==> config.mk <==
export PLATFORM = ihp-sg13g2
export DESIGN_NAME = uart_tx_arbiter
export DESIGN_NICKNAME = d
export VERILOG_FILES = /design/src/rtl/uart_tx_arbiter.sv
export SDC_FILE = /design/constraint.sdc
export NUM_CORES = 1
export LEC_CHECK = 0
export ABC_AREA = 1
export BUFFER_PORTS_ARGS = -buffer_cell sg13g2_buf_2
export CORE_ASPECT_RATIO = 0.8
export CORE_MARGIN = 20
export CORE_UTILIZATION = 49
export CTS_CLUSTER_SIZE = 4
export DETAILED_ROUTE_END_ITERATION = 8
export PLACE_DENSITY_LB_ADDON = 0.15
export SLEW_MARGIN = 0
export SYNTH_ARGS = -nofsm -noshare
export SYNTH_HDL_FRONTEND = slang
export SYNTH_SLANG_ARGS = --single-unit
==> constraint.sdc <==
create_clock -name clk -period 1.25 [get_ports clk]
set_input_delay 0.0625 -clock clk [delete_from_list [all_inputs] [get_ports clk]]
set_output_delay 0.0625 -clock clk [all_outputs]
set_load 0.02 [all_outputs]
==> src/rtl/uart_tx_arbiter.sv <==
// Two-requester, frame-granular round-robin arbiter in front of a byte UART.
// A granted requester owns the UART until its last byte has finished transmitting.
module uart_tx_arbiter #(
  parameter int unsigned TIMEOUT_CYCLES = 4096
) (
  input  logic        clk,
  input  logic        reset,
  input  logic        req0_valid,
  input  logic [7:0]  req0_data,
  input  logic        req0_last,
  output logic        req0_ack,
  input  logic        req1_valid,
  input  logic [7:0]  req1_data,
  input  logic        req1_last,
  output logic        req1_ack,
  input  logic        tx_ready,
  output logic        tx_en,
  output logic [7:0]  tx_data,
  output logic [1:0]  grant,
  output logic        busy,
  output logic        timeout_err,
  output logic [15:0] bytes_sent
);

  localparam int CNT_W = (TIMEOUT_CYCLES > 1) ? $clog2(TIMEOUT_CYCLES) : 1;
  localparam logic [CNT_W-1:0] TO_LAST = CNT_W'(TIMEOUT_CYCLES - 1);

  typedef enum logic [1:0] {
    S_IDLE      = 2'd0,
    S_LOAD      = 2'd1,
    S_WAIT_BUSY = 2'd2,
    S_WAIT_DONE = 2'd3
  } state_t;

  state_t           state_q, state_d;
  logic [1:0]       grant_q, grant_d;
  logic             prio_q, prio_d;
  logic             last_q, last_d;
  logic [7:0]       tx_data_q, tx_data_d;
  logic [CNT_W-1:0] cnt_q, cnt_d;
  logic             err_q, err_d;
  logic [15:0]      bytes_sent_q, bytes_sent_d;

  logic             owner;
  logic             own_valid;
  logic [7:0]       own_data;
  logic             own_last;
  logic             issue;
  logic             winner;
  logic [CNT_W-1:0] cnt_inc;
  logic             timeout_hit;

  assign owner       = grant_q[1];
  assign own_valid   = owner ? req1_valid : req0_valid;
  assign own_data    = owner ? req1_data  : req0_data;
  assign own_last    = owner ? req1_last  : req0_last;
  assign issue       = (state_q == S_LOAD) && own_valid && tx_ready;
  // prio_q names the requester that wins a tie; a lone requester always wins
  assign winner      = (req0_valid && req1_valid) ? prio_q : req1_valid;
  assign cnt_inc     = cnt_q + CNT_W'(1);
  assign timeout_hit = tx_ready && (cnt_inc >= TO_LAST);

  always_ff @(posedge clk or posedge reset) begin
    if (reset) begin
      state_q      <= S_IDLE;
      grant_q      <= 2'b00;
      prio_q       <= 1'b0;
      last_q       <= 1'b0;
      tx_data_q    <= 8'h00;
      cnt_q        <= '0;
      err_q        <= 1'b0;
      bytes_sent_q <= 16'h0000;
    end else begin
      state_q      <= state_d;
      grant_q      <= grant_d;
      prio_q       <= prio_d;
      last_q       <= last_d;
      tx_data_q    <= tx_data_d;
      cnt_q        <= cnt_d;
      err_q        <= err_d;
      bytes_sent_q <= bytes_sent_d;
    end
  end

  always_comb begin
    state_d = state_q;
    case (state_q)
      S_IDLE:      if (req0_valid || req1_valid) state_d = S_LOAD;
      S_LOAD:      if (issue) state_d = S_WAIT_BUSY;
      S_WAIT_BUSY: if (!tx_ready || timeout_hit) state_d = S_WAIT_DONE;
      S_WAIT_DONE: if (tx_ready) state_d = last_q ? S_IDLE : S_LOAD;
      default:     state_d = S_IDLE;
    endcase
  end

  always_comb begin
    grant_d      = grant_q;
    prio_d       = prio_q;
    last_d       = last_q;
    tx_data_d    = tx_data_q;
    cnt_d        = cnt_q;
    err_d        = err_q;
    bytes_sent_d = bytes_sent_q;
    tx_en        = 1'b0;
    req0_ack     = 1'b0;
    req1_ack     = 1'b0;
    case (state_q)
      S_IDLE: begin
        if (req0_valid || req1_valid) grant_d = winner ? 2'b10 : 2'b01;
      end
      S_LOAD: begin
        if (issue) begin
          tx_en        = 1'b1;
          req0_ack     = ~owner;
          req1_ack     = owner;
          tx_data_d    = own_data;
          last_d       = own_last;
          bytes_sent_d = bytes_sent_q + 16'd1;
        end
      end
      S_WAIT_BUSY: begin
        if (!tx_ready) begin
          cnt_d = '0;
        end else if (timeout_hit) begin
          cnt_d = '0;
          err_d = 1'b1;
        end else begin
          cnt_d = cnt_inc;
        end
      end
      S_WAIT_DONE: begin
        if (tx_ready && last_q) begin
          grant_d = 2'b00;
          prio_d  = ~owner;
        end
      end
      default: ;
    endcase
  end

  assign tx_data     = tx_data_q;
  assign grant       = grant_q;
  assign busy        = (state_q != S_IDLE);
  assign timeout_err = err_q;
  assign bytes_sent  = bytes_sent_q;

endmodule
==> flow_summary.yaml, run 1 <==
floorplanning:
  initial_core_util_pct: 51.6
  core_area_mm2: 0.00748
  fp.dieW_um: 139
  number_of_standard_cell_rows_in_the_floorplan: 20
  taps: 0
  boundaryPins: 54
  chip_height_um: 119
  design.die.area_mm2: 0.0166
logic_synthesis:
  synth.ff_latch_count: 43
  avgSynthCellArea_um2: 16.1
  synth.lib_cells_used.distinct: 23
  synthesis.nets: 262
  dominantRegCellSynth: "dfrbpq_1"
  synth-seq-area-share_pct: 54.6
  synth_top_cell_by_area: "dfrbpq_1"
  syn-cell-area_mm2: 0.00386
  synth.top_cell.area_share_pct: 54.6
  ys.warnings.count: 1
  ys_top_cells_by_area: "dfrbpq_1 (55%), xnor2_1 (6.8%), o21ai_1 (6.3%), nand2_1 (5.8%), nor2_1 (4.5%)"
  synth_common_cells: "dfrbpq_1 (43), nand2_1 (31), o21ai_1 (27), inv_1 (25), nor2_1 (24)"
  post_synth_inst_count: 239
  post-synth-top-count-cell: "dfrbpq_1"
setup_path:
  setup.worst_path.start_class: "flip-flop"
  crit-reg2reg-launch: "cnt_q[2]$_DFFE_PP0P_"
  worst_setup_path_end_kind: "flip-flop"
  timing.critical_path.buf_inv: 1
  critical_path.max_stage_delay_ns: 0.19
  startpoint: "cnt_q[2]$_DFFE_PP0P_"
  worst-r2r-setup-slack_ns: 0.002
  slowest_stage: "dfrbpq_2"
  crit_type: "flip-flop to flip-flop"
  worst_path_dominant_cell_family: "simple AND/OR/NAND/NOR gates"
  critical_path.cell_chain: "nand2_2 -> nor2_2 -> nand4_1 -> nor2_2 -> nand3_1 -> nand3_1 -> nand2_2 -> buf_8 -> o21ai_1"
  worst-path-max-fanout: 7
  arrival_ns: 1.35
  worst_ep_required_time_ns: 1.35
global_routing:
  grt_first_pass_wirelength_um: 11000
  globalRoute.totalOverflow: 0
  grtUsageTotal_pct: 6.05
  pin_count_of_the_biggest_net_entering_global_routing: 9
  globalRoutemetal4Util_pct: 0
  grt.busiest_layer: "Metal2"
  grtUsagemetal2_pct: 14.2
  grt_antenna_before_repair: 0
  number_of_global_route_vias_before_repair: 1829
  metal3_use_gr_pct: 10.5
placement:
  hpwlAfterDp_um: 5580
  port-buffer-count: 53
  post_dp_cell_area_mm2: 0.00459
  gp_congestion: 0.500
  place_worst_setup_slack_ns: -0.00575
cells_and_area:
  fin_area_mm2: 0.00503
  multi_input_area_mm2: 0.00161
  post_route_cells_drive_above_1_share_pct: 26.4
  n_antenna_cell: 0
  flow.area_growth_from_synthesis_pct: 30.4
  finalCoreUtilization_pct: 67.3
  layout.filler_cells: 389
  num-nets-final: 380
  ff_latch_area_mm2: 0.00212
clock_tree:
  depth_of_the_cts_h_tree: 3
  tritoncts.num_buffers: 9
  cts_tree: "done"
  worst_setup_hold_path_clk_slew_ns: 0.05
  clkLatencyLatePin_ns: 0.23
  clock_root_buffer: "buf_4"
  clock_sinks: 43
  clock_tree.buffer_depth: 2
min_path:
  min-delay-start: "req1_data[5]"
  min_path_type: "primary input to flip-flop"
power_and_ir_drop:
  total_leakage_power_nw: 178
  power_density_mw_per_mm2: 909
  worst_ir_drop_vdd_mv: 8.13
timing:
  grt_setup_unrepaired: "yes"
  finClkSkew_ns: 0.00587
  final.hold.worst_slack_ns: 0.0495
  fanout_violations: 0
  timing.final.crit_period_ns: 1.25
  final_critical_path_setup_slack_ns: 0.00239
  finalHoldViolations: 0
  worst_pin_slew_ns: 0.225
  setup_viol_count_final: 0
  clock.fmax_ghz: 0.802
  final_min_period_over_clock_period_pct: 99.8
  setup_total_negative_slack_ns: 0
  timing.final.max_slew_violations: 0
  timing.max_slew.rel_slack_pct: 91.0
detailed_routing:
  vias_per_cell: 5.19
  iter_0_drt_violations: 51
  drt_pass1_iterations: 4
  route.detailed.drc: 0
  post_dr_wirelength_cell_um: 20.1
  drt_wl_total_um: 7230
  dr_total_vias: 1870
  post_detailed_route_count_of_antenna_violating_nets: 0
run_status:
  status: "finished clean"
job:
  maxCapViolations: 0
final timing paths:
check	cells past startpoint	end
max	9	cnt_q[8]$_DFFE_PP0P_
min	3	tx_data[5]$_DFFE_PP0P_
max reg2reg	9	cnt_q[8]$_DFFE_PP0P_
min reg2reg	1	bytes_sent[12]$_DFFE_PP0P_
max in group asynchronous	4	cnt_q[8]$_DFFE_PP0P_
min in group asynchronous	2	tx_data[0]$_DFFE_PP0P_
timing repair:
action | 4_1_cts | 5_1_grt
setup endpoints to repair | 4 | 23
pin swaps | 3 | 12
hold buffers | 0 | 0
setup buffers | 6 | 16
gates resized for setup | 5 | 22
where the power goes:
part	internal (mW)	total (mW)	switching, mW
clock network	0.276	0.589	0.313
logic	0.581	1.34	0.755
registers	2.47	2.65	0.180
state kept, by name (all words and copies together) (netlist names):
name and count:
bytes_sent 16, cnt_q 12, grant 2, last_q 1
prio_q 1, state_q 2, timeout_err 1, tx_data 8
per-stage QoR:
step | std cells | power [mW]
6_report | 360 | 4.58
2_1_floorplan | 239 | 3.40
4_1_cts | 345 | 4.50
3_5_place_dp | 325 | 3.90
3_3_place_gp | 325 | 3.86
5_1_grt | 360 | 4.84
cell families (layout without fill, tap and decap cells):
| kind of cell | Yosys count | in the layout | share of synthesized area [%] |
|---|---|---|---|
| buffers and inverters | 32 | 153 | 5.03 |
| XOR/XNOR | 24 | 24 | 9.03 |
| flip-flops | 43 | 43 | 54.6 |
| AND/OR/NAND/NOR | 98 | 98 | 21.3 |
| AO/OA/AOI/OAI | 42 | 42 | 10.0 |
final cells by class:
class | count | share of cell area (%)
clock buffer | 9 | 2.60
clock inverter | 5 | 0.541
inverter | 26 | 2.96
multi-input combinational | 164 | 32.0
sequential | 43 | 42.0
timing repair buffer | 113 | 19.8
metal layers:
| layer | wire [um] | vias to the layer above |
|---|---|---|
| Metal1 | - | 1046 |
| Metal2 | 3790 | 806 |
| Metal3 | 3340 | 18 |
| Metal4 | 96 | 0 |
| Metal5 | 0 | - |
cell usage in the layout (no fill, tap or decap):
cell type   n
nand4_1     4
nor2_1     23
nand2b_1   11
and3_1      2
buf_1      50
dfrbpq_1   38
nand2_1    27
inv_2       1
nor3_1      2
nand3b_1    1
nand3_1     9
o21ai_1    27
xor2_1      6
inv_1      29
dfrbpq_2    5
buf_4      10
nor3_2      4
buf_2      58
nor2b_1     4
inv_4       1
nor2_2      3
xnor2_1    18
a21oi_2     1
nor4_2      1
buf_8       4
nand2_2     6
nor2b_2     1
a21oi_1    14
worst reg2reg max path, stage by stage, from the launching register on:
cell      delay (ns)
dfrbpq_2        0.19
nand2_2         0.06
nor2_2          0.08
nand4_1         0.16
nor2_2          0.13
nand3_1         0.11
nand3_1         0.09
nand2_2         0.10
buf_8           0.11
o21ai_1         0.08
Power figures use the tool's default switching activity.
==> run 2: changes to the inputs <==
- CORE_UTILIZATION: 49 -> 50
- CTS_BUF_LIST: unset -> sg13g2_buf_8
==> run 2 against run 1 <==
The flow now finishes with violations (setup timing). Clock-buffer cell count stayed put. Hold slack better by 0.061 ns. Die area is 1.4% lower. Total power is 6.4% higher. Final cell count is 2.5% lower. Maximum frequency is 0.59% lower. Clock skew is 0.0011 ns lower. Critical path depth stayed put. Register-to-register slack hardly changed. Combinational power is 3% lower. Global-route usage is 0.10 points lower. Highest routed layer unchanged.
==> flow_summary.yaml, run 2 (synthesized netlist as in run 1, its figures left out) <==
cells_and_area:
  layout_commonest_cell: "buf_2"
  largest_register_ff_count: 16
  post_route_cells_drive_above_1_share_pct: 27.6
  finalCoreUtilization_pct: 67.6
  ff_latch_area_mm2: 0.00212
  layout.filler_cells: 377
  num-nets-final: 371
  n_antenna_cell: 0
  flow.area_growth_from_synthesis_pct: 29.7
  most_frequent_cells_in_the_layout: "buf_2 (59), buf_1 (44), dfrbpq_1 (36)"
  multi_input_area_mm2: 0.00162
min_path:
  min_path_type: "primary input to flip-flop"
clock_tree:
  clkLatencyLatePin_ns: 0.17
  clock_root_buffer: "buf_8"
  clock_sinks: 43
  tritoncts.num_buffers: 9
  clock_tree.buffer_depth: 2
  cts_tree: "done"
  depth_of_the_cts_h_tree: 3
  worst_setup_hold_path_clk_slew_ns: 0.03
detailed_routing:
  drt_wl_total_um: 7100
  post_dr_wirelength_cell_um: 20.2
  dr_total_vias: 1846
  iter_0_drt_violations: 64
  vias_per_cell: 5.26
  route.detailed.drc: 0
  drt_pass1_iterations: 4
  post_detailed_route_count_of_antenna_violating_nets: 0
placement:
  gp_congestion: 0.491
  place_worst_setup_slack_ns: -0.000569
  port-buffer-count: 53
  hpwlAfterDp_um: 5440
setup_path:
  worst_setup_path_end_kind: "flip-flop"
  arrival_ns: 1.29
  setup.worst_path.start_class: "flip-flop"
  worst_ep_required_time_ns: 1.29
  worst-r2r-setup-slack_ns: -0.005
  worst-path-max-fanout: 5
  crit_type: "flip-flop to flip-flop"
timing:
  final_min_period_over_clock_period_pct: 100
  clock.fmax_ghz: 0.797
  final.hold.worst_slack_ns: 0.111
  timing.final.max_slew_violations: 0
  finClkSkew_ns: 0.00474
  finalHoldViolations: 0
  timing.final.crit_period_ns: 1.26
  grt_setup_unrepaired: "yes"
  fanout_violations: 0
  final_critical_path_setup_slack_ns: -0.00500
  setup_total_negative_slack_ns: -0.00500
  timing.max_slew.rel_slack_pct: 91.0
  setup_viol_count_final: 1
  worst_pin_slew_ns: 0.225
floorplanning:
  core_area_mm2: 0.00740
  chip_height_um: 119
  initial_core_util_pct: 52.1
  taps: 0
  number_of_standard_cell_rows_in_the_floorplan: 20
  boundaryPins: 54
  fp.dieW_um: 138
  design.die.area_mm2: 0.0164
global_routing:
  grtUsageTotal_pct: 5.95
  grt_antenna_before_repair: 0
  number_of_global_route_vias_before_repair: 1816
  pin_count_of_the_biggest_net_entering_global_routing: 9
  globalRoute.totalOverflow: 0
  grt_first_pass_wirelength_um: 10800
job:
  maxCapViolations: 0
power_and_ir_drop:
  worst_ir_drop_vdd_mv: 8.87
  total_power_mw: 4.87
  power_density_mw_per_mm2: 973
  total_leakage_power_nw: 179
run_status:
  violations: "setup timing"
  status: "finished with violations"
## run 2: cell count changes in the layout (fill, tap and decap cells not counted), sizes merged
cell / previous run / this run
buf: 122 / 113
## run 2: area by class of cell
cell class | instances | area share, %
Multi-Input combinational cell | 164 | 32.3
Clock buffer | 9 | 4.24
Clock inverter | 5 | 0.544
Sequential cell | 43 | 42.3
Inverter | 26 | 3.04
Timing Repair Buffer | 104 | 17.5
## run 2: report_power, final
| group | total, mW | switching (mW) | internal, mW |
|---|---|---|---|
| Sequential | 2.68 | 0.191 | 2.48 |
| Combinational | 1.30 | 0.748 | 0.553 |
| Clock | 0.892 | 0.352 | 0.540 |
## run 2: per-layer routing
| metal | track usage (%) | vias to the layer above | routed length (um) |
|---|---|---|---|
| Metal5 | 0 | - | 0 |
| Metal4 | 0 | 0 | 33 |
| Metal3 | 9.09 | 11 | 3000 |
| Metal2 | 15.6 | 805 | 4070 |
| Metal1 | - | 1030 | - |
## run 2: critical path: stages, from the launching register on
cell      delay (ns)
dfrbpq_1        0.19
nand2_2         0.06
nor2_2          0.10
nand4_1         0.16
nor2_2          0.11
nand3_1         0.09
nand3_1         0.08
nand2_2         0.11
buf_8           0.11
o21ai_1         0.10
## run 2: stage by stage
| stage | area [um2] | instances |
|---|---|---|
| after floorplan | 3860 | 239 |
| after global placement | 4580 | 325 |
| after detailed placement | 4580 | 325 |
| after CTS | 4830 | 340 |
| after global routing | 5010 | 351 |
| final | 5010 | 351 |
## run 2: path summary, 6_finish.rpt
path | from | to | cells past startpoint
max reg2reg | cnt_q[2]$_DFFE_PP0P_ | cnt_q[8]$_DFFE_PP0P_ | 9
min reg2reg | timeout_err$_DFFE_PP0P_ | timeout_err$_DFFE_PP0P_ | 2
max in group asynchronous | reset | timeout_err$_DFFE_PP0P_ | 3
min | req1_data[2] | tx_data[2]$_DFFE_PP0P_ | 3
max | cnt_q[2]$_DFFE_PP0P_ | cnt_q[8]$_DFFE_PP0P_ | 9
min in group asynchronous | reset | tx_data[6]$_DFFE_PP0P_ | 2
## run 2: repair_timing
action / CTS / global route
gates resized for setup: 2 / 26
hold buffers: 0 / 0
setup buffers: 1 / 11
setup endpoints to repair: 2 / 22
pin swaps: 0 / 14
